This run uses the IHP SG13G2 PDK with a modified .lib file. The gates' delay, capacitance and power values were changed, so the results differ from those of the original IHP SG13G2. The other PDK files (.lef, .gds, wire RC) are unchanged.

<file path="src/rtl/sequential_divider.sv">
// Iterative signed divider: restoring division on magnitudes, one quotient bit per clock.
// Optional macro DIV_ZERO_DETECT_EN short-circuits a zero divisor straight to DONE with div_by_zero set.
module sequential_divider #(
   parameter int WORD_LENGTH = 8
) (
   input  logic                   clk,
   input  logic                   reset,
   input  logic                   start,
   input  logic [WORD_LENGTH-1:0] Dividend,
   input  logic [WORD_LENGTH-1:0] Divisor,
   output logic                   busy,
   output logic                   ready,
   output logic [WORD_LENGTH-1:0] Quotient,
   output logic [WORD_LENGTH-1:0] Remainder,
   output logic                   div_by_zero
);

   localparam int W  = WORD_LENGTH;
   localparam int CW = (W > 1) ? $clog2(W) : 1;

   typedef enum logic [1:0] {IDLE, LOAD, DIVIDE, DONE} state_t;

   state_t          state_q, state_d;
   logic [CW-1:0]   cnt_q, cnt_d;
   logic [W:0]      prem_q, prem_d;
   logic [W-1:0]    dvd_q, dvd_d;
   logic [W-1:0]    dvs_q, dvs_d;
   logic            q_neg_q, q_neg_d;
   logic            r_neg_q, r_neg_d;
   logic            busy_q, busy_d;
   logic            ready_q, ready_d;
   logic [W-1:0]    quotient_q, quotient_d;
   logic [W-1:0]    remainder_q, remainder_d;

   logic [W:0]      rem_shift;
   logic [W:0]      rem_next;
   logic [W-1:0]    quo_next;
   logic            fits;

   function automatic logic [W-1:0] mag(input logic [W-1:0] x);
      return x[W-1] ? (~x + 1'b1) : x;
   endfunction

`ifdef DIV_ZERO_DETECT_EN
   logic dbz_q, dbz_d;
`endif

   always_comb begin
      // NOTE: every _d gets a default first so no path through the case infers a latch.
      state_d     = state_q;
      cnt_d       = cnt_q;
      prem_d      = prem_q;
      dvd_d       = dvd_q;
      dvs_d       = dvs_q;
      q_neg_d     = q_neg_q;
      r_neg_d     = r_neg_q;
      busy_d      = busy_q;
      ready_d     = 1'b0;
      quotient_d  = quotient_q;
      remainder_d = remainder_q;
`ifdef DIV_ZERO_DETECT_EN
      dbz_d       = dbz_q;
`endif

      // The bit shifted out of the partial remainder means the trial always fits.
      rem_shift = {prem_q[W-1:0], dvd_q[W-1]};
      fits      = prem_q[W] || (rem_shift >= {1'b0, dvs_q});
      rem_next  = fits ? (rem_shift - {1'b0, dvs_q}) : rem_shift;
      quo_next  = {dvd_q[W-2:0], fits};

      case (state_q)
         IDLE: begin
            if (start) begin
               state_d = LOAD;
               busy_d  = 1'b1;
            end
         end
         LOAD: begin
            dvd_d   = mag(Dividend);
            dvs_d   = mag(Divisor);
            q_neg_d = Dividend[W-1] ^ Divisor[W-1];
            r_neg_d = Dividend[W-1];
            prem_d  = '0;
            cnt_d   = '0;
            state_d = DIVIDE;
`ifdef DIV_ZERO_DETECT_EN
            dbz_d   = 1'b0;
            if (Divisor == '0) begin
               state_d     = DONE;
               busy_d      = 1'b0;
               ready_d     = 1'b1;
               quotient_d  = '1;
               remainder_d = Dividend;
               dbz_d       = 1'b1;
            end
`endif
         end
         DIVIDE: begin
            prem_d = rem_next;
            dvd_d  = quo_next;
            cnt_d  = cnt_q + 1'b1;
            if (cnt_q == CW'(W - 1)) begin
               state_d     = DONE;
               busy_d      = 1'b0;
               ready_d     = 1'b1;
               quotient_d  = q_neg_q ? (~quo_next + 1'b1) : quo_next;
               remainder_d = r_neg_q ? (~rem_next[W-1:0] + 1'b1) : rem_next[W-1:0];
            end
         end
         DONE: begin
            state_d = IDLE;
         end
         default: begin
            state_d = IDLE;
            busy_d  = 1'b0;
         end
      endcase
   end

   always_ff @(posedge clk) begin
      if (reset) begin
         state_q     <= IDLE;
         cnt_q       <= '0;
         prem_q      <= '0;
         dvd_q       <= '0;
         dvs_q       <= '0;
         q_neg_q     <= 1'b0;
         r_neg_q     <= 1'b0;
         busy_q      <= 1'b0;
         ready_q     <= 1'b0;
         quotient_q  <= '0;
         remainder_q <= '0;
`ifdef DIV_ZERO_DETECT_EN
         dbz_q       <= 1'b0;
`endif
      end else begin
         state_q     <= state_d;
         cnt_q       <= cnt_d;
         prem_q      <= prem_d;
         dvd_q       <= dvd_d;
         dvs_q       <= dvs_d;
         q_neg_q     <= q_neg_d;
         r_neg_q     <= r_neg_d;
         busy_q      <= busy_d;
         ready_q     <= ready_d;
         quotient_q  <= quotient_d;
         remainder_q <= remainder_d;
`ifdef DIV_ZERO_DETECT_EN
         dbz_q       <= dbz_d;
`endif
      end
   end

   assign busy      = busy_q;
   assign ready     = ready_q;
   assign Quotient  = quotient_q;
   assign Remainder = remainder_q;
`ifdef DIV_ZERO_DETECT_EN
   assign div_by_zero = dbz_q;
`else
   assign div_by_zero = 1'b0;
`endif

endmodule

</file>
<file path="config.mk">
export PLATFORM = ihp-sg13g2
export DESIGN_NAME = sequential_divider
export DESIGN_NICKNAME = d
export VERILOG_FILES = /design/src/rtl/sequential_divider.sv
export SDC_FILE = /design/constraint.sdc
export NUM_CORES = 1
export LEC_CHECK = 0
export BUFFER_PORTS_ARGS = -buffer_cell sg13g2_buf_2
export CAP_MARGIN = 20
export CORE_ASPECT_RATIO = 1.25
export CORE_UTILIZATION = 40
export DETAILED_ROUTE_END_ITERATION = 7
export GPL_ROUTABILITY_DRIVEN = 1
export GPL_TIMING_DRIVEN = 0
export HOLD_SLACK_MARGIN = 0.03
export LIB_FILES = /design/modified/sg13g2_stdcell_typ_1p20V_25C.lib
export PLACE_DENSITY = 0.61
export SYNTH_ARGS = -nofsm -noshare
export SYNTH_HDL_FRONTEND = slang
export SYNTH_SLANG_ARGS = --single-unit
</file>
<file path="constraint.sdc">
create_clock -name clk -period 2.85 [get_ports clk]
set_input_delay 0.285 -clock clk [delete_from_list [all_inputs] [get_ports clk]]
set_output_delay 0.285 -clock clk [all_outputs]
set_load 0.05 [all_outputs]
</file>
<file path="ihp-sg13g2_excerpts/config.mk">
# Excerpt of ihp-sg13g2/config.mk
# The design's config.mk overrides what is set with ?=.
export DONT_USE_CELLS += \
sg13g2_lgcp_1 \
sg13g2_sighold \
sg13g2_slgcp_1 \
sg13g2_dfrbp_2
export IO_PLACER_V ?= Metal2
export IO_PLACER_H ?= Metal3
export CORE_MARGIN ?= 17.5
export PLACE_DENSITY ?= 0.65
export MIN_ROUTING_LAYER    ?= Metal2
export MAX_ROUTING_LAYER    ?= Metal5
</file>
<file path="ihp-sg13g2_excerpts/tech.lef">
# Excerpt of ihp-sg13g2/lef/sg13g2_tech.lef
LAYER Metal1
  TYPE ROUTING ;
  DIRECTION HORIZONTAL ;
  PITCH 0.42 ;
  WIDTH 0.16 ;
END Metal1
LAYER Metal2
  TYPE ROUTING ;
  DIRECTION VERTICAL ;
  PITCH 0.48 ;
  WIDTH 0.20 ;
END Metal2
LAYER Metal3
  TYPE ROUTING ;
  DIRECTION HORIZONTAL ;
  PITCH 0.42 ;
  WIDTH 0.20 ;
END Metal3
LAYER Metal4
  TYPE ROUTING ;
  DIRECTION VERTICAL ;
  PITCH 0.48 ;
  WIDTH 0.20 ;
END Metal4
LAYER Metal5
  TYPE ROUTING ;
  DIRECTION HORIZONTAL ;
  PITCH 0.42 ;
  WIDTH 0.20 ;
END Metal5
# Excerpt of ihp-sg13g2/lef/sg13g2_stdcell.lef
SITE CoreSite
  CLASS CORE ;
  SIZE 0.48 BY 3.78 ;
END CoreSite
</file>
<file path="ihp-sg13g2_excerpts/setRC.tcl">
# Excerpt of ihp-sg13g2/setRC.tcl
# Resistance in kohm and capacitance in pF, per um of wire. Final timing uses extracted values instead.
set_layer_rc -layer Metal2 -resistance 2.53519E-03 -capacitance 1.69121E-04
set_layer_rc -layer Metal3 -resistance 1.54329E-03 -capacitance 1.82832E-04
set_layer_rc -layer Metal4 -resistance 6.31424E-04 -capacitance 1.66454E-04
set_layer_rc -layer Metal5 -resistance 6.84051E-04 -capacitance 8.57431E-05
set_wire_rc -signal -resistance 2.07259E-03 -capacitance 1.73072E-04
set_wire_rc -clock -resistance 2.48603E-03 -capacitance 1.44812E-04
</file>
<file path="ihp-sg13g2_excerpts/modified/cells.lib">
/* Modified .lib (not the original IHP SG13G2 values) */
/* Excerpt of the modified library that the flow read. It holds, for a selection of cell families,
   the type with the most instances after synthesis of run 1. Some cells of the worst setup path
   after synthesis of run 1 are included. Some of that path's arcs have their delay table, with only
   the index points near the path's slews and loads. Of an arc's conditions, only those that set its
   delay on the path are kept. Further tables are examples, with their first few index points only.
   Everything else is left out. */
/* /design/modified/sg13g2_stdcell_typ_1p20V_25C.lib (modified) */
library (sg13g2_stdcell_typ_1p20V_25C) {
  delay_model : table_lookup;
  capacitive_load_unit (1,pf);
  leakage_power_unit : "1pW";
  time_unit : "1ns";
  voltage_unit : "1V";
  nom_voltage : 1.2;
  power_lut_template (POWER_7x7ds1) {
    variable_1 : input_transition_time;
    variable_2 : total_output_net_capacitance;
  }
  lu_table_template (TIMING_DELAY_7x7ds1) {
    variable_1 : input_net_transition;
    variable_2 : total_output_net_capacitance;
  }
  power_lut_template (passive_POWER_7x1ds1) {
    variable_1 : input_transition_time;
  }
  cell (sg13g2_a21oi_1) {
    area : 9.072;
    cell_leakage_power : 60.6728;
    pin (Y) {
      direction : "output";
      function : "!((A1*A2)+B1)";
      max_capacitance : 0.3;
      internal_power () {
        related_pin : "B1";
        rise_power (POWER_7x7ds1) {
          index_1 ("0.0186, 0.0966, 0.174");
          index_2 ("0.001, 0.0234, 0.039");
          values ( \
            "0.00189611, 0.00227442, 0.00223953", \
            "0.00184585, 0.00206401, 0.00210462", \
            "0.00197606, 0.00199928, 0.00204959" \
          );
        }
      }
    }
    pin (A1) {
      direction : "input";
      capacitance : 0.00286322;
    }
    pin (A2) {
      direction : "input";
      capacitance : 0.00289702;
    }
    pin (B1) {
      direction : "input";
      capacitance : 0.00273438;
    }
  }
  cell (sg13g2_a221oi_1) {
    area : 14.5152;
    pin (Y) {
      direction : "output";
      function : "!((A1*A2)+(B1*B2)+C1)";
      max_capacitance : 0.3;
      timing () {
        related_pin : "C1";
        timing_sense : negative_unate;
        timing_type : combinational;
        when : "(!A1 * !A2 * B1 * !B2)";
        cell_fall (TIMING_DELAY_7x7ds1) {
          index_1 ("0.0186, 0.0966");
          index_2 ("0.001, 0.0234");
          values ( \
            "0.0143447, 0.0436957", \
            "0.0286403, 0.0702479" \
          );
        }
      }
    }
    pin (A1) {
      direction : "input";
      capacitance : 0.00281822;
    }
    pin (A2) {
      direction : "input";
      capacitance : 0.00285235;
    }
    pin (B1) {
      direction : "input";
      capacitance : 0.0027783;
    }
    pin (B2) {
      direction : "input";
      capacitance : 0.00286956;
    }
    pin (C1) {
      direction : "input";
      capacitance : 0.0027131;
    }
  }
  cell (sg13g2_and2_1) {
    area : 9.072;
    cell_leakage_power : 59.1723;
    pin (X) {
      direction : "output";
      function : "(A*B)";
      max_capacitance : 0.3;
    }
    pin (A) {
      direction : "input";
      capacitance : 0.0021866;
    }
    pin (B) {
      direction : "input";
      capacitance : 0.00218106;
    }
  }
  cell (sg13g2_and3_1) {
    area : 12.7008;
    pin (X) {
      direction : "output";
      function : "(A*B*C)";
      max_capacitance : 0.3;
      timing () {
        related_pin : "A";
        timing_sense : positive_unate;
        timing_type : combinational;
        cell_rise (TIMING_DELAY_7x7ds1) {
          index_1 ("0.0186, 0.0966");
          index_2 ("0.001, 0.0234, 0.039");
          values ( \
            "0.0710213, 0.130751, 0.165482", \
            "0.096143, 0.156276, 0.191235" \
          );
        }
      }
    }
    pin (A) {
      direction : "input";
      capacitance : 0.00218072;
    }
    pin (B) {
      direction : "input";
      capacitance : 0.00216239;
    }
    pin (C) {
      direction : "input";
      capacitance : 0.00216933;
    }
  }
  cell (sg13g2_buf_1) {
    area : 7.2576;
    cell_leakage_power : 50.7458;
    pin (X) {
      direction : "output";
      function : "A";
      max_capacitance : 0.3;
    }
    pin (A) {
      direction : "input";
      capacitance : 0.002535;
    }
  }
  cell (sg13g2_buf_16) {
    area : 45.36;
    pin (X) {
      direction : "output";
      function : "A";
      max_capacitance : 4.8;
      timing () {
        related_pin : "A";
        timing_sense : positive_unate;
        timing_type : combinational;
        cell_rise (TIMING_DELAY_7x7ds1) {
          index_1 ("0.0186, 0.0966");
          index_2 ("0.001, 0.3744");
          values ( \
            "0.0268654, 0.0623722", \
            "0.0449328, 0.0810125" \
          );
        }
      }
    }
    pin (A) {
      direction : "input";
      capacitance : 0.0190959;
    }
  }
  cell (sg13g2_dfrbpq_1) {
    area : 48.9888;
    cell_leakage_power : 316.52;
    pin (Q) {
      direction : "output";
      function : "IQ";
      max_capacitance : 0.3;
      timing () {
        related_pin : "CLK";
        timing_sense : non_unate;
        timing_type : rising_edge;
        cell_rise (TIMING_DELAY_7x7ds1) {
          index_1 ("0.0186, 0.0966");
          index_2 ("0.001, 0.0234");
          values ( \
            "0.146933, 0.208263", \
            "0.18225, 0.24412" \
          );
        }
      }
    }
    pin (CLK) {
      direction : "input";
      capacitance : 0.00229883;
      internal_power () {
        rise_power (passive_POWER_7x1ds1) {
          index_1 ("0.0186, 0.0966");
          values ( \
            "0.00916884, 0.00884821" \
          );
        }
      }
    }
    pin (D) {
      direction : "input";
      capacitance : 0.00117828;
    }
    pin (RESET_B) {
      direction : "input";
      capacitance : 0.00422193;
    }
    ff (IQ,IQN) {
      clear : "RESET_B'";
      clocked_on : "CLK";
      next_state : "D";
    }
  }
  cell (sg13g2_inv_1) {
    area : 5.4432;
    cell_leakage_power : 46.6224;
    pin (Y) {
      direction : "output";
      function : "!(A)";
      max_capacitance : 0.3;
      timing () {
        related_pin : "A";
        timing_sense : negative_unate;
        timing_type : combinational;
        cell_rise (TIMING_DELAY_7x7ds1) {
          index_1 ("0.0186, 0.0966, 0.174");
          index_2 ("0.001, 0.0234");
          values ( \
            "0.0111049, 0.0458443", \
            "0.02151, 0.0687847", \
            "0.026708, 0.0869562" \
          );
        }
      }
    }
    pin (A) {
      direction : "input";
      capacitance : 0.00246601;
    }
  }
  cell (sg13g2_mux2_1) {
    area : 18.144;
    cell_leakage_power : 169.974;
    pin (X) {
      direction : "output";
      function : "(!S*A0)+(S*A1)";
      max_capacitance : 0.3;
      timing () {
        related_pin : "S";
        timing_sense : negative_unate;
        timing_type : combinational;
        when : "(A0 * !A1)";
        cell_rise (TIMING_DELAY_7x7ds1) {
          index_1 ("0.0186, 0.0966");
          index_2 ("0.001, 0.0234");
          values ( \
            "0.0739597, 0.118275", \
            "0.0952723, 0.139654" \
          );
        }
      }
    }
    pin (A0) {
      direction : "input";
      capacitance : 0.00222444;
    }
    pin (A1) {
      direction : "input";
      capacitance : 0.00230769;
    }
    pin (S) {
      direction : "input";
      capacitance : 0.00404025;
    }
  }
  cell (sg13g2_nand2_1) {
    area : 7.2576;
    cell_leakage_power : 52.8096;
    pin (Y) {
      direction : "output";
      function : "!(A*B)";
      max_capacitance : 0.3;
    }
    pin (A) {
      direction : "input";
      capacitance : 0.00259734;
    }
    pin (B) {
      direction : "input";
      capacitance : 0.00268031;
    }
  }
  cell (sg13g2_nand3b_1) {
    area : 12.7008;
    pin (Y) {
      direction : "output";
      function : "!(!A_N*B*C)";
      max_capacitance : 0.3;
      timing () {
        related_pin : "A_N";
        timing_sense : positive_unate;
        timing_type : combinational;
        cell_fall (TIMING_DELAY_7x7ds1) {
          index_1 ("0.0186, 0.0966");
          index_2 ("0.001, 0.0234, 0.039");
          values ( \
            "0.038074, 0.107028, 0.153689", \
            "0.0538545, 0.122818, 0.169612" \
          );
        }
      }
    }
    pin (A_N) {
      direction : "input";
      capacitance : 0.0020003;
    }
    pin (B) {
      direction : "input";
      capacitance : 0.00267578;
    }
    pin (C) {
      direction : "input";
      capacitance : 0.00269086;
    }
  }
  cell (sg13g2_nor2_1) {
    area : 7.2576;
    cell_leakage_power : 36.4863;
    pin (Y) {
      direction : "output";
      function : "!(A+B)";
      max_capacitance : 0.3;
      internal_power () {
        related_pin : "B";
        rise_power (POWER_7x7ds1) {
          index_1 ("0.0186, 0.0966");
          index_2 ("0.001, 0.0234");
          values ( \
            "0.00270526, 0.00321125", \
            "0.00260423, 0.00290449" \
          );
        }
      }
    }
    pin (A) {
      direction : "input";
      capacitance : 0.00276702;
    }
    pin (B) {
      direction : "input";
      capacitance : 0.00265634;
    }
  }
  cell (sg13g2_nor2_2) {
    area : 10.8864;
    pin (Y) {
      direction : "output";
      function : "!(A+B)";
      max_capacitance : 0.3;
      timing () {
        related_pin : "A";
        timing_sense : negative_unate;
        timing_type : combinational;
        cell_fall (TIMING_DELAY_7x7ds1) {
          index_1 ("0.0966, 0.174, 0.3294");
          index_2 ("0.001, 0.0234");
          values ( \
            "0.0449787, 0.0846087", \
            "0.0580418, 0.110205", \
            "0.0755731, 0.147695" \
          );
        }
      }
    }
    pin (A) {
      direction : "input";
      capacitance : 0.00528102;
    }
    pin (B) {
      direction : "input";
      capacitance : 0.00509993;
    }
  }
  cell (sg13g2_o21ai_1) {
    area : 9.072;
    cell_leakage_power : 72.1848;
    pin (Y) {
      direction : "output";
      function : "!((A1+A2)*B1)";
      max_capacitance : 0.3;
      timing () {
        related_pin : "A1";
        timing_sense : negative_unate;
        timing_type : combinational;
        cell_rise (TIMING_DELAY_7x7ds1) {
          index_1 ("0.0186, 0.0966, 0.174");
          index_2 ("0.001, 0.0234, 0.039");
          values ( \
            "0.0347576, 0.116286, 0.172112", \
            "0.0495811, 0.133137, 0.189109", \
            "0.0592197, 0.147558, 0.203735" \
          );
        }
      }
    }
    pin (A1) {
      direction : "input";
      capacitance : 0.00360756;
    }
    pin (A2) {
      direction : "input";
      capacitance : 0.00357444;
    }
    pin (B1) {
      direction : "input";
      capacitance : 0.0034343;
    }
  }
  cell (sg13g2_or4_1) {
    area : 14.5152;
    cell_leakage_power : 59.5723;
    pin (X) {
      direction : "output";
      function : "(A+B+C+D)";
      max_capacitance : 0.3;
      timing () {
        related_pin : "A";
        timing_sense : positive_unate;
        timing_type : combinational;
        cell_rise (TIMING_DELAY_7x7ds1) {
          index_1 ("0.0186, 0.0966, 0.174");
          index_2 ("0.001, 0.0234, 0.039");
          values ( \
            "0.0601195, 0.1221, 0.161425", \
            "0.0984607, 0.160305, 0.199643", \
            "0.124955, 0.187899, 0.227093" \
          );
        }
      }
    }
    pin (A) {
      direction : "input";
      capacitance : 0.00214792;
    }
    pin (B) {
      direction : "input";
      capacitance : 0.00207263;
    }
    pin (C) {
      direction : "input";
      capacitance : 0.00204544;
    }
    pin (D) {
      direction : "input";
      capacitance : 0.0019773;
    }
  }
  cell (sg13g2_tiehi) {
    area : 7.2576;
    cell_leakage_power : 49.9368;
    pin (L_HI) {
      direction : "output";
      function : "1";
    }
  }
  cell (sg13g2_xnor2_1) {
    area : 14.5152;
    cell_leakage_power : 149.971;
    pin (Y) {
      direction : "output";
      function : "!(A^B)";
      max_capacitance : 0.3;
    }
    pin (A) {
      direction : "input";
      capacitance : 0.00528448;
    }
    pin (B) {
      direction : "input";
      capacitance : 0.00478301;
    }
  }
  cell (sg13g2_xor2_1) {
    area : 14.5152;
    pin (X) {
      direction : "output";
      function : "(A^B)";
      max_capacitance : 0.3;
      timing () {
        related_pin : "B";
        timing_sense : positive_unate;
        timing_type : combinational;
        when : "!A";
        cell_rise (TIMING_DELAY_7x7ds1) {
          index_1 ("0.0186, 0.0966");
          index_2 ("0.001, 0.0234");
          values ( \
            "0.050904, 0.138276", \
            "0.0721997, 0.161048" \
          );
        }
      }
    }
    pin (A) {
      direction : "input";
      capacitance : 0.00540055;
    }
    pin (B) {
      direction : "input";
      capacitance : 0.00482747;
    }
  }
}
</file>
Results with the modified .lib:
### Use of the excerpt's cells after synthesis of run 1

Cells by type:

| cell | count | total area (sq um) |
|---|---|---|
| nor2_1 | 63 | 457.2 |
| dfrbpq_1 | 50 | 2449.4 |
| a21oi_1 | 44 | 399.2 |
| nand2_1 | 44 | 319.3 |
| o21ai_1 | 43 | 390.1 |
| buf_1 | 27 | 196.0 |
| xnor2_1 | 24 | 348.4 |
| inv_1 | 20 | 108.9 |
| a221oi_1 | 10 | 145.2 |
| xor2_1 | 10 | 145.2 |
| mux2_1 | 9 | 163.3 |
| nand3b_1 | 7 | 88.9 |
| nor2_2 | 5 | 54.4 |
| and2_1 | 4 | 36.3 |
| or4_1 | 2 | 29.0 |
| and3_1 | 2 | 25.4 |
| buf_16 | 1 | 45.4 |
| tiehi | 1 | 7.3 |
| other types (21) | 102 | 1097.2 |
| all cells | 468 | 6505.9 |

### Slew, load and delay along the worst setup path after synthesis of run 1

Ideal clock, no wire load.

| launch | value |
|---|---|
| path type | register to register |
| clock arrival at the launching flip-flop | 0.0000 ns |

Arcs:

| cell | arc | edge in and out | slew at the input (ns) | load capacitance (pF) | cell delay (ns) | arrival at the output (ns) |
|---|---|---|---|---|---|---|
| dfrbpq_1 | CLK -> Q | rise -> rise | 0.0000 | 0.0194 | 0.1888 | 0.1888 |
| buf_16 | A -> X | rise -> rise | 0.0826 | 0.0235 | 0.0438 | 0.2327 |
| nor2b_2 | B_N -> Y | rise -> rise | 0.0110 | 0.0083 | 0.0886 | 0.3213 |
| a221oi_1 | C1 -> Y | rise -> fall | 0.0486 | 0.0040 | 0.0244 | 0.3457 |
| buf_4 | A -> X | fall -> fall | 0.0435 | 0.0292 | 0.0452 | 0.3908 |
| nand3b_1 | A_N -> Y | fall -> fall | 0.0181 | 0.0025 | 0.0426 | 0.4334 |
| buf_1 | A -> X | fall -> fall | 0.0247 | 0.0163 | 0.0446 | 0.4781 |
| a22oi_1 | B1 -> Y | fall -> rise | 0.0284 | 0.0043 | 0.0459 | 0.5240 |
| buf_4 | A -> X | rise -> rise | 0.0442 | 0.0213 | 0.0486 | 0.5726 |
| and3_1 | A -> X | rise -> rise | 0.0189 | 0.0049 | 0.0815 | 0.6541 |
| xor2_1 | B -> X | rise -> rise | 0.0311 | 0.0194 | 0.1264 | 0.7805 |
| nor2_2 | A -> Y | rise -> fall | 0.1278 | 0.0040 | 0.0562 | 0.8367 |
| mux2_1 | S -> X | fall -> rise | 0.0345 | 0.0055 | 0.0872 | 0.9239 |
| a21oi_2 | A1 -> Y | rise -> fall | 0.0262 | 0.0012 | 0.0223 | 0.9462 |

| at the end point | value |
|---|---|
| arrival | 0.9462 ns |
| data required time | 2.7401 ns |
| slack | 1.7939 ns |

Results with the modified .lib:
==> results.txt, run 1 <==
----------------------------------------------------
[STA]
  Relative slew slack ... between 80% and 90%
  Transition time at the pin with the least slew margin ... ~280 ps
  Final Hold Viols ... 0
  Number of setup violations in the final report ... 0
  Max-fanout violation count ... 0
  Slack of the critical path ... approximately 1500 ps
  Accumulated negative setup slack ... 0 ps
  Tmin final ... 1300 ps
  Highest attainable clock frequency ... just under 800 MHz
  Max-slew violations ... 0
  Final period util ... 45.7%
  Unrepaired setup endpoints after global routing ... no
  Worst clock skew ... roughly 1.6 ps

[Floorplanning]
  DIE AREA ... between 20000 and 30000 sq um
  Die outline height ... 178 um
  Well Taps ... 0
  Total core area ... roughly 16000 sq um
  Top-Level Pins ... 38
  Standard-cell row count ... 37
  DIE WIDTH ... between 100 and 150 um
  Initial standard-cell utilization of the core ... 40.9%

[Synth]
  Yosys reg bits ... 50
  Sequential fraction of the synthesis area ... 37.6%
  Post-synthesis average cell area ... 13.9 sq um
  Cell Area, Synth ... between 6000 and 7000 sq um
  Multiplexer share of the synthesized area ... ~2.5%
  Compound-gate portion of the synthesized area ... a little under a fifth
  Synth Instances ... ~470
  Number of warnings printed during yosys synthesis ... 1
  Synthesized-area fraction occupied by xor and xnor cells ... approximately 7.6%
  Share of synthesized cell area in and, or, nand and nor gates ... 26.1%
  Number of library cell types mapped by synthesis ... 39
  Combinational family with the most area after synthesis ... simple AND/OR/NAND/NOR gates

[Clock network]
  TritonCTS Sinks ... 50
  Number of buffers added to fix hold violations after cts ... 0
  Post-CTS Setup Repair Bufs ... 0
  TritonCTS clock tree ... built
  Number of buffers created by CTS ... 9
  Cell at the root of the clock tree ... buf_8
  H-tree levels ... 3
  Worst-case clock buffer depth ... 2
  # resized after CTS ... 0
  Clock network latency to the later pin of the worst-skew pair ... about 80 ps
  Clock slew at the register clock pins of the worst setup and hold paths ... approximately 10 ps

[Detailed routing]
  Overall routed net length ... roughly 14 mm
  Antenna violation net count after detailed routing ... 0
  Metal2 Routed Length ... ~8 mm
  Count of routing violations after the opening detailed-route iteration ... between 150 and 200
  Via count ... 3468
  DRC violation count after routing ... 0
  Vias/cell ... ~6
  Total Metal3 wirelength after detailed routing ... approximately 5.4 mm
  Routed wl Metal4 ... roughly 670 um
  Detailed-route wire length per cell ... 23.9 um
  Detailed Routing Iterations Pass 1 ... 4

[Setup path]
  Dominant delay contributor by cell family on the critical path ... buffers and inverters
  Cell with the largest stage delay on the worst path ... dfrbpq_1
  Maximum fanout count along the critical path ... 8
  Largest stage delay on the critical path ... roughly 200 ps
  Startpoint-to-endpoint class of the critical path ... register to register
  Cell-by-cell listing of the critical path ... buf_16 > nor2b_2 > a221oi_1 > buf_4 > buf_1 > nand3b_1 > buf_1 > a22oi_1 > buf_4 > buf_4 > buf_1 > nand2_1 > xnor2_1 > a21oi_1 > xnor2_1 > nor2_2 > nor3_1
  Startpoint type of the worst setup path ... register
  Crit path DAT ... between 1000 and 1500 ps
  Worst Path Required ... about 2800 ps
  R2R cell count ... 17
  Critical Path End Type ... register
  Critical path buffer and inverter count ... 7
  Path length in cells of the critical path ... 17

[Global routing]
  Antenna violations before repair ... 0
  Number of global-route vias before repair ... about 3.5k
  Overall global routing resource usage ... 7.45%
  GRT overflow ... 0
  Global-route wire length before repair ... 22.3 mm
  Maximum number of pins on one net before global-route repair ... 9

[Cells and area]
  Final design utilization ... 47.7%
  Post-layout net count ... about 600
  Share of final-layout standard cells stronger than drive strength 1 ... about an eighth
  Ant. Diodes ... 0
  # fillers ... around 1k
  Syn-to-layout area delta ... 16.7%

[Placed design]
  Weighted congestion reported at the end of routability-driven placement ... 0.511
  Estimated wirelength of the detail-placed design ... 11.3 mm
  Port Buffers ... 35
  Worst-case setup slack after placement ... around 1500 ps

[Pwr]
  Psw ... 0.402 mW
  Max VDD drop ... between 2000 and 2500 uV
  Total power ... 1.58 mW
  Switching share of power ... between 20% and 30%
  Leakage power total ... approximately 440 nW
  Sequential share of power ... approximately 53%
  Gate power share ... 23.0%
  Power per unit of standard cell area ... 208 nW/um^2
  Portion of total power attributed to the clock network ... 23.9%
  Internal power component ... ~1.2 mW

[Status]
  Run status ... complete, no violations

[Flow run]
  Max-capacitance violation count ... 0

[Min path]
  Worst min path class ... register to register
  Hold Path Depth ... 2

----------------------------------------------------
synth_stat cells (all sizes together):
master  instances  area (sq um)
xnor2          24           348
nand2b          8          83.5
tielo           1          7.26
a21o            4          50.8
a21oi          50           486
nor2           68           512
buf            37           356
mux2            9           163
a22oi          14           152
and2            6          58.1
nand4           6          65.3
nand3          14           127
o21ai          43           390
or3             1          12.7
nor4            2          32.7
a221oi         10           145
and4            2          29.0
nand2          44           319
nand3b          7          88.9
nor2b          13           122
tiehi           1          7.26
dfrbpq         50          2450
and3            3          38.1
or4             2          29.0
xor2           10           145
or2             1          9.07
nor3           18           171
inv            20           109
worst reg2reg max path: cells and delay by family, from the launching register on:
| kind | cells | stage delay (ps) |
|---|---|---|
| buffers and inverters | 7 | 400 |
| xor gates and xnor gates | 2 | 170 |
| AOI/OAI and AO/OA | 3 | 140 |
| DFF | 1 | 200 |
| and+or+nand+nor | 5 | 300 |
per-stage QoR:
step / cells / hold WS, ps / instance area, sq um
6_report: 590 / 228 / 7590
3_3_place_gp: 552 / 226 / 7180
2_1_floorplan: 517 / 234 / 6860
5_1_grt: 590 / 237 / 7590
4_1_cts: 590 / 230 / 7590
3_5_place_dp: 575 / 226 / 7350
worst paths after layout:
check	from	endpoint	slack, ps
worst max register to register	prem_q[0]$_SDFFE_PP0P_	Remainder[4]$_SDFFE_PP0P_	1550
worst min-delay path	Quotient[5]$_SDFFE_PP0P_	Quotient[5]$_SDFFE_PP0P_	230
worst min register to register	Quotient[5]$_SDFFE_PP0P_	Quotient[5]$_SDFFE_PP0P_	230
worst max-delay path	prem_q[0]$_SDFFE_PP0P_	Remainder[4]$_SDFFE_PP0P_	1550
power groups by stage:
stage | clock network [mW] | logic [mW] | registers, mW
2_1_floorplan | 0 | 0.269 | 0.838
3_3_place_gp | 0 | 0.343 | 0.843
3_5_place_dp | 0 | 0.359 | 0.843
4_1_cts | 0.389 | 0.361 | 0.840
5_1_grt | 0.409 | 0.401 | 0.842
6_report | 0.377 | 0.363 | 0.840
per-layer routing:
metal | share of wire (%) | vias up | GRT usage (%)
Metal5 | 0.050 | - | 0
Metal1 | - | 1826 | -
Metal3 | 38 | 88 | 10.4
Metal2 | 57 | 1552 | 19.9
Metal4 | 4.7 | 2 | 0.499
layout by cell type (no fill, tap or decap), types with 7 or more instances in the layout:
master,netlist,final
a21oi_1,44,44
a221oi_1,10,10
a22oi_1,14,14
buf_1,27,50
buf_2,3,38
buf_8,0,9
dfrbpq_1,50,50
inv_1,20,26
mux2_1,9,9
nand2_1,44,44
nand3_1,14,14
nand3b_1,7,7
nor2_1,63,63
nor2b_1,12,12
nor3_1,17,17
o21ai_1,43,43
tiehi,1,50
xnor2_1,24,24
xor2_1,10,10
kinds of logic after synthesis:
| group | after synthesis |
|---|---|
| compound gates | 121 |
| xor+xnor | 34 |
| buf+inv | 57 |
| flops | 50 |
| mux | 9 |
| other cells | 2 |
| simple gates | 195 |
registers in the layout, indices dropped and copies added, names as in the netlist, 2 cells and up:
name,cells
Quotient,8
Remainder,8
cnt_q,3
dvd_q,8
dvs_q,8
prem_q,9
state_q,2
layout make-up:
class / count / area (sq um) / share of cell area, %
clock inverter: 6 / 32.7 / 0.430
clock buffer: 9 / 212 / 2.80
buffer: 37 / 356 / 4.68
tie: 51 / 370 / 4.88
multi-input combinational: 359 / 3580 / 47.1
timing repair buffer: 58 / 484 / 6.38
sequential: 50 / 2450 / 32.3
inverter: 20 / 109 / 1.43
No activity file was read; power rests on OpenSTA's default activity.
==> run 2: changes to the inputs <==
Settings changed: ABC_AREA set to 1, PLACE_DENSITY 0.61 to 0.62.
Clock period 2.85 ns to 1.4 ns, I/O delays scaled along.
Results with the modified .lib:
==> run 2 against run 1 <==
  * Global-route usage is 1.0 points lower
  * Critical endpoint is now Remainder[7]$_SDFFE_PP0P_
  * Synthesized area fell by 12%
  * Largest power group unchanged
  * Register-to-register slack worse by 1300 ps
  * Via count decreased by 21%
  * Non-clock buffer count down 29
  * Clock skew rose by 2.4 ps
  * Maximum frequency up 11%
  * Die area decreased by 9.3%
==> results.txt, run 2 <==
----------------------------------------------------
[Synth]
  Cell type with the highest aggregate area in the netlist ... dfrbpq_1
  Post-synthesis average cell area ... 13.3 sq um (-4.4%)
  Number of library cell types mapped by synthesis ... 23 (-41%)
  Number of warnings printed during yosys synthesis ... 1 (unchanged)
  Predominant post-synthesis flop cell ... dfrbpq_1
  Yosys reg bits ... 50 (unchanged)
  Synth Instances ... 432 (-7.7%)
  Count leader, synth ... inv_1
  Share of Yosys cell area claimed by the top area cell type ... 42.7% (+5.0 points)
  Cell Area, Synth ... 5740 sq um (-12%)
  List of most frequent post-synthesis cells ... 92 x inv_1, 89 x nand2_1, 60 x o21ai_1, 50 x dfrbpq_1, 31 x xnor2_1
  Sequential fraction of the synthesis area ... 42.7% (+5.0 points)
  Cell types occupying the most area after synthesis ... dfrbpq_1 43%, nand2_1 11%, o21ai_1 9.5%

[Cells and area]
  Max reg flops ... 9 (unchanged)
  Commonest non-fill, non-tap cells in the layout ... 98 x inv_1, 89 x nand2_1, 60 x o21ai_1
  Leading cell type in the layout, fill and taps excluded ... inv_1
  Top reg by flops ... prem_q
  Ant. Diodes ... 0 (unchanged)
  Share of final-layout standard cells stronger than drive strength 1 ... 11.2% (-1.2 points)
  Post-layout net count ... 562 (-7.1%)
  Syn-to-layout area delta ... 16.6% (about the same)

[Global routing]
  Metal2 Resource Use GR ... 16.7% (-3.3 points)
  Antenna violations before repair ... 0 (unchanged)
  Overall global routing resource usage ... 6.41% (-1.0 points)
  Most Used Layer, Global Route ... Metal2
  GR Layer Usage Metal4 ... 0.0190% (-0.48 points)
  Maximum number of pins on one net before global-route repair ... 9 (unchanged)
  Metal3 layer usage reported by global route ... 9.70% (-0.75 points)
  Global-route wire length before repair ... 17.2 mm (-23%)
  Number of global-route vias before repair ... 2819 (-19%)
  GRT overflow ... 0 (unchanged)

[STA]
  Accumulated negative setup slack ... 0 ps (unchanged)
  Max-slew violations ... 0 (unchanged)
  Worst clock skew ... 4.02 ps (+2.44 ps)
  Final Hold Viols ... 0 (unchanged)
  Relative slew slack ... 94.9% (+6.0 points)
  Unrepaired setup endpoints after global routing ... no
  Final period util ... 83.7% (+38 points)
  Highest attainable clock frequency ... 853 MHz (+11%)
  Max-fanout violation count ... 0 (unchanged)
  Transition time at the pin with the least slew margin ... 127 ps (-151 ps)
  Tmin final ... 1170 ps (-129 ps)
  Number of setup violations in the final report ... 0 (unchanged)

[Detailed routing]
  Metal2 Routed Length ... 5.76 mm (-28%)
  Via count ... 2729 (-21%)
  Vias/cell ... 4.99 (-15%)
  Total Metal3 wirelength after detailed routing ... 4.35 mm (-20%)
  Routed wl Metal4 ... 385 um (-42%)
  Detailed Routing Iterations Pass 1 ... 4 (unchanged)
  Antenna violation net count after detailed routing ... 0 (unchanged)
  Detailed-route wire length per cell ... 19.2 um (-20%)
  Overall routed net length ... 10.5 mm (-26%)
  DRC violation count after routing ... 0 (unchanged)
  Count of routing violations after the opening detailed-route iteration ... 131 (-18%)

[Setup path]
  Source of the critical timing path ... dvs_q[0]$_SDFFE_PP0P_
  Startpoint type of the worst setup path ... register
  Largest stage delay on the critical path ... 220 ps (+20 ps)
  Critical Path End Type ... register
  Worst Path Required ... 1400 ps (-1410 ps)
  Cell-by-cell listing of the critical path ... nand2_2 > a21oi_2 > inv_1 > nand2_1 > nand2_2 > nand2_2 > nand2_2 > nand2_2 > nand2_2 > nand2_2 > nand3_1 > nand3_1 > nand3_1 > buf_4 > buf_8 > buf_1 > o21ai_1 > nand2b_1 > nand4_1 > nand2_1 > nand2_1 > nand3_1 > nand2_1 > inv_1
  Cell seen most often among critical-path stages ... nand2_2
  Cell with the largest stage delay on the worst path ... dfrbpq_1
  Crit Reg-Reg Startpoint ... dvs_q[0]$_SDFFE_PP0P_
  Crit path DAT ... 1170 ps (-90 ps)
  Maximum fanout count along the critical path ... 8 (unchanged)
  Startpoint-to-endpoint class of the critical path ... register to register

[Pwr]
  Switching share of power ... 26.6% (+1.2 points)
  Max VDD drop ... 4500 uV (+84%)
  Sequential share of power ... 56.2% (+3.0 points)
  Total power ... 3.05 mW (+93%)
  Leakage power total ... 390 nW (-11%)
  Psw ... 0.812 mW (+100%)
  Internal power component ... 2.23 mW (+90%)
  Power per unit of standard cell area ... 455 nW/um^2 (+120%)
  Portion of total power attributed to the clock network ... 17.4% (-6.5 points)
  Gate power share ... 26.3% (+3.3 points)

[Clock network]
  Worst-case clock buffer depth ... 2 (unchanged)
  Clock network latency to the later pin of the worst-skew pair ... 110 ps (+30 ps)
  # resized after CTS ... 0 (unchanged)
  H-tree levels ... 3 (unchanged)
  TritonCTS clock tree ... built
  Post-CTS Setup Repair Bufs ... 0 (unchanged)
  TritonCTS Sinks ... 50 (unchanged)
  Number of buffers created by CTS ... 9 (unchanged)
  Clock slew at the register clock pins of the worst setup and hold paths ... 20 ps (about the same)
  Cell at the root of the clock tree ... buf_4
  Number of buffers added to fix hold violations after cts ... 0 (unchanged)

[Floorplanning]
  DIE WIDTH ... 142 um (-4.6%)
  Standard-cell row count ... 35 (-5.4%)
  Die outline height ... 169 um (-4.9%)
  Initial standard-cell utilization of the core ... 40.7% (-0.16 points)
  Total core area ... 14100 sq um (-11%)
  Well Taps ... 0 (unchanged)
  Top-Level Pins ... 38 (unchanged)
  DIE AREA ... 24000 sq um (-9.3%)

[Placed design]
  Estimated wirelength of the detail-placed design ... 8.65 mm (-23%)
  Port Buffers ... 36 (+2.9%)
  Weighted congestion reported at the end of routability-driven placement ... 0.491 (-3.9%)

[Status]
  Run status ... complete, no violations

[Min path]
  Worst min path class ... input pin to register
  Critical hold path startpoint ... reset

[Flow run]
  Max-capacitance violation count ... 0 (unchanged)

----------------------------------------------------
## run 2: worst max-delay path: cells and delay by family (launching register included)
kind | cells | cell delay [ps]
buffers and inverters | 5 | 160
flip-flops | 1 | 220
AND/OR/NAND/NOR | 17 | 540
AO/OA/AOI/OAI | 2 | 150
## run 2: worst paths after layout
path,depth (start not counted),slack [ps],endpoint
min reg2reg,2,250,Quotient[0]$_SDFFE_PP0P_
max,24,230,Remainder[7]$_SDFFE_PP0P_
min,4,150,dvd_q[7]$_SDFFE_PP0P_
max reg2reg,24,230,Remainder[7]$_SDFFE_PP0P_
## run 2: metal layers
layer / vias to the layer above / part of all wire [%]
Metal1: 1544 / -
Metal4: 0 / 3.7
Metal2: 1137 / 55
Metal3: 48 / 41
Metal5: - / 0
## run 2: logic make-up (layout without fill, tap and decap cells)
family	after synthesis	after routing	synth area share, %
AO/OA/AOI/OAI	96	96	17.1
other	2	51	0.253
AND/OR/NAND/NOR	137	137	19.4
buffers and inverters	112	178	11.7
flip-flops	50	50	42.7
XOR/XNOR	35	35	8.85
## run 2: power by group through the flow
stage / registers (mW) / clock network (mW) / logic [mW]
floorplan: 1.72 / 0 / 0.623
global placement: 1.72 / 0 / 0.779
detailed placement: 1.72 / 0 / 0.807
CTS: 1.71 / 0.551 / 0.811
global route: 1.72 / 0.603 / 0.918
finish: 1.71 / 0.530 / 0.803
## run 2: cell type report
type | count | area, sq um
buffer | 15 | 132
clock buffer | 9 | 131
clock inverter | 6 | 32.7
fill | 909 | 7400
inverter | 97 | 541
multi-input combinational | 268 | 2610
sequential | 50 | 2450
tie | 51 | 370
timing repair buffer | 51 | 435
## run 2: metrics by stage
| stage | instance area [sq um] | setup WS, ps | hold WS [ps] | utilization (%) | cells |
|---|---|---|---|---|---|
| 2_1_floorplan | 6100 | 461 | 220 | - | 481 |
| 3_3_place_gp | 6420 | 328 | 250 | 45.6 | 517 |
| 3_5_place_dp | 6530 | 235 | 246 | 46.3 | 532 |
| 4_1_cts | 6700 | 224 | 146 | 47.5 | 547 |
| 5_1_grt | 6700 | 105 | 140 | 47.5 | 547 |
| 6_report | 6700 | 228 | 152 | 47.5 | 547 |
==> run 3: changes to the inputs <==
Settings changed: PLACE_DENSITY 0.62 to 0.64.
Clock period 1.4 ns to 0.94 ns, I/O delays scaled along.
Results with the modified .lib:
==> run 3 against run 2 <==
  * The flow now finishes with violations (negative setup slack)
  * Global-route usage is 0.60 points higher
  * Critical path depth is 1 higher
  * Cell count is 14% higher
  * Hold slack worse by 41 ps
  * Clock skew is 0.58 ps lower
  * Sequential power up 50%
  * Via count is 15% higher
==> results.txt, run 3 (synthesis results as in run 2) <==
----------------------------------------------------
[Cells and area]
  Final design utilization ... 53.0% (+5.5 points)
  Commonest non-fill, non-tap cells in the layout ... 96 x inv_1, 93 x buf_1, 72 x nand2_1
  Share of final-layout standard cells stronger than drive strength 1 ... 15.6% (+4.5 points)
  Top reg by flops ... prem_q
  Max reg flops ... 9 (unchanged)
  Syn-to-layout area delta ... 30.2%
  Number of standard cells in the layout, taps in and fillers out ... 621 (+14%)
  Post-layout net count ... 636 (+13%)
  Ant. Diodes ... 0 (unchanged)
  Leading cell type in the layout, fill and taps excluded ... inv_1
  Cell area after layout ... 7480 sq um (+12%)

[Detailed routing]
  Vias/cell ... 5.04 (+1.1%)
  Detailed Routing Iterations Pass 1 ... 4 (unchanged)
  Antenna violation net count after detailed routing ... 0 (unchanged)
  Via count ... 3132 (+15%)
  Count of routing violations after the opening detailed-route iteration ... 203 (+55%)
  Detailed-route wire length per cell ... 19.4 um (+1.1%)
  Overall routed net length ... 12.0 mm (+15%)
  DRC violation count after routing ... 0 (unchanged)

[Global routing]
  GRT overflow ... 0 (unchanged)
  Overall global routing resource usage ... 7.01% (+0.60 points)
  Number of global-route vias before repair ... 3055 (+8.4%)
  Maximum number of pins on one net before global-route repair ... 9 (unchanged)
  Antenna violations before repair ... 0 (unchanged)
  Global-route wire length before repair ... 18.7 mm (+8.9%)

[STA]
  Transition time at the pin with the least slew margin ... 178 ps (+51.0 ps)
  Final period util ... 112% (+28 points)
  Max-fanout violation count ... 0 (unchanged)
  Final Hold Viols ... 0 (unchanged)
  Highest attainable clock frequency ... 950 MHz (+11%)
  Worst clock skew ... 3.43 ps (-0.585 ps)
  Slack of the critical path ... -113 ps (-341 ps)
  Max-slew violations ... 0 (unchanged)
  Tmin final ... 1050 ps (-119 ps)
  Final-layout worst hold slack ... 111 ps (-41.0 ps)
  Unrepaired setup endpoints after global routing ... yes
  Number of setup violations in the final report ... 15 (+15)
  Relative slew slack ... 92.9% (-2.0 points)
  Accumulated negative setup slack ... -921 ps (-921 ps)

[Placed design]
  Placed cell areas ... 6530 sq um (unchanged)
  Weighted congestion reported at the end of routability-driven placement ... 0.470 (-4.3%)
  Number of cells in the design after placement ... 532 (unchanged)
  Worst-case setup slack after placement ... -211 ps (-446 ps)
  Estimated wirelength of the detail-placed design ... 8.52 mm (-1.5%)
  Port Buffers ... 36 (unchanged)

[Status]
  Violations in the final reports ... negative setup slack
  Run status ... finished, violations left

[Flow run]
  Max-capacitance violation count ... 0 (unchanged)

[Clock network]
  TritonCTS Sinks ... 50 (unchanged)
  H-tree levels ... 3 (unchanged)
  Clock network latency to the later pin of the worst-skew pair ... 110 ps (about the same)
  Clock slew at the register clock pins of the worst setup and hold paths ... 20 ps (about the same)
  Number of buffers created by CTS ... 9 (unchanged)
  TritonCTS clock tree ... built
  Worst-case clock buffer depth ... 2 (unchanged)
  Cell at the root of the clock tree ... buf_4

[Setup path]
  Crit path DAT ... 1050 ps (-120 ps)
  Critical Path End Type ... register
  Startpoint type of the worst setup path ... register
  Worst Path Required ... 940 ps (-460 ps)
  Startpoint-to-endpoint class of the critical path ... register to register
  Maximum fanout count along the critical path ... 4 (-4)

[Floorplanning]
  DIE WIDTH ... 142 um (unchanged)
  Well Taps ... 0 (unchanged)
  Top-Level Pins ... 38 (unchanged)
  DIE AREA ... 24000 sq um (unchanged)
  Standard-cell row count ... 35 (unchanged)
  Total core area ... 14100 sq um (unchanged)
  Initial standard-cell utilization of the core ... 40.7% (unchanged)
  Die outline height ... 169 um (unchanged)

[Pwr]
  Leakage power total ... 361 nW (-7.6%)
  Max VDD drop ... 15400 uV (+240%)
  Total power ... 5.28 mW (+73%)
  Power per unit of standard cell area ... 706 nW/um^2 (+55%)

[Min path]
  Worst min path class ... input pin to register

----------------------------------------------------
[run 3: cell types whose count changed in the layout (fill, tap and decap cells not counted)]
cell	change
a21oi_1	-2
buf_16	+3
inv_2	+2
nand2_1	-17
inv_1	-2
a21oi_2	+2
dfrbpq_1	-6
buf_1	+65
buf_8	+2
nand2_2	+17
buf_2	+4
dfrbpq_2	+6
[run 3: per-layer routing]
layer | wire [um] | GRT usage (%) | vias to the layer above
Metal1 | - | - | 1693
Metal4 | 619 | 0.171 | 0
Metal3 | 4710 | 9.81 | 99
Metal2 | 6710 | 19.1 | 1340
Metal5 | 0 | 0 | -
[run 3: final timing paths]
check / from / to / slack (ps) / depth (start not counted)
max: dvs_q[1]$_SDFFE_PP0P_ / Remainder[7]$_SDFFE_PP0P_ / -110 / 25
min: reset / dvd_q[7]$_SDFFE_PP0P_ / 110 / 4
max reg2reg: dvs_q[1]$_SDFFE_PP0P_ / Remainder[7]$_SDFFE_PP0P_ / -110 / 25
min reg2reg: Quotient[0]$_SDFFE_PP0P_ / Quotient[0]$_SDFFE_PP0P_ / 260 / 2
[run 3: what timing repair did]
item / in CTS / in global routing
hold buffers: 0 / 0
pin swaps: 9 / 20
setup endpoints to repair: 18 / 22
setup buffers: 56 / 30
gates resized for setup: 15 / 30
[run 3: cell type report]
type	instances	area (sq um)
Inverter	97	544
Fill cell	826	6620
Timing Repair Buffer	125	1130
Clock buffer	9	131
Sequential cell	50	2460
Clock inverter	6	32.7
Tie cell	51	370
Buffer	15	132
Multi-Input combinational cell	268	2680
[run 3: power breakdown]
group	internal, mW	switching (mW)	total, mW
Sequential	2.50	0.0514	2.56
Combinational	0.974	0.971	1.94
Clock	0.316	0.461	0.777
Total	3.79	1.48	5.28
[run 3: critical path, cell delays in order (launching register included)]
cell and delay (ps):
dfrbpq_2 180, inv_2 20, nand2_2 20, buf_1 30
buf_1 30, buf_1 30, buf_1 30, buf_1 30
buf_1 30, buf_1 30, buf_1 30, buf_1 30
buf_1 30, buf_1 30, nand2_2 10, xor2_1 80
nand2_2 30, nand2_2 20, nand4_1 70, nand2_2 30
nand4_1 80, nand2_1 20, nand2_1 20, nand3_1 20
nand2_1 20, inv_1 10
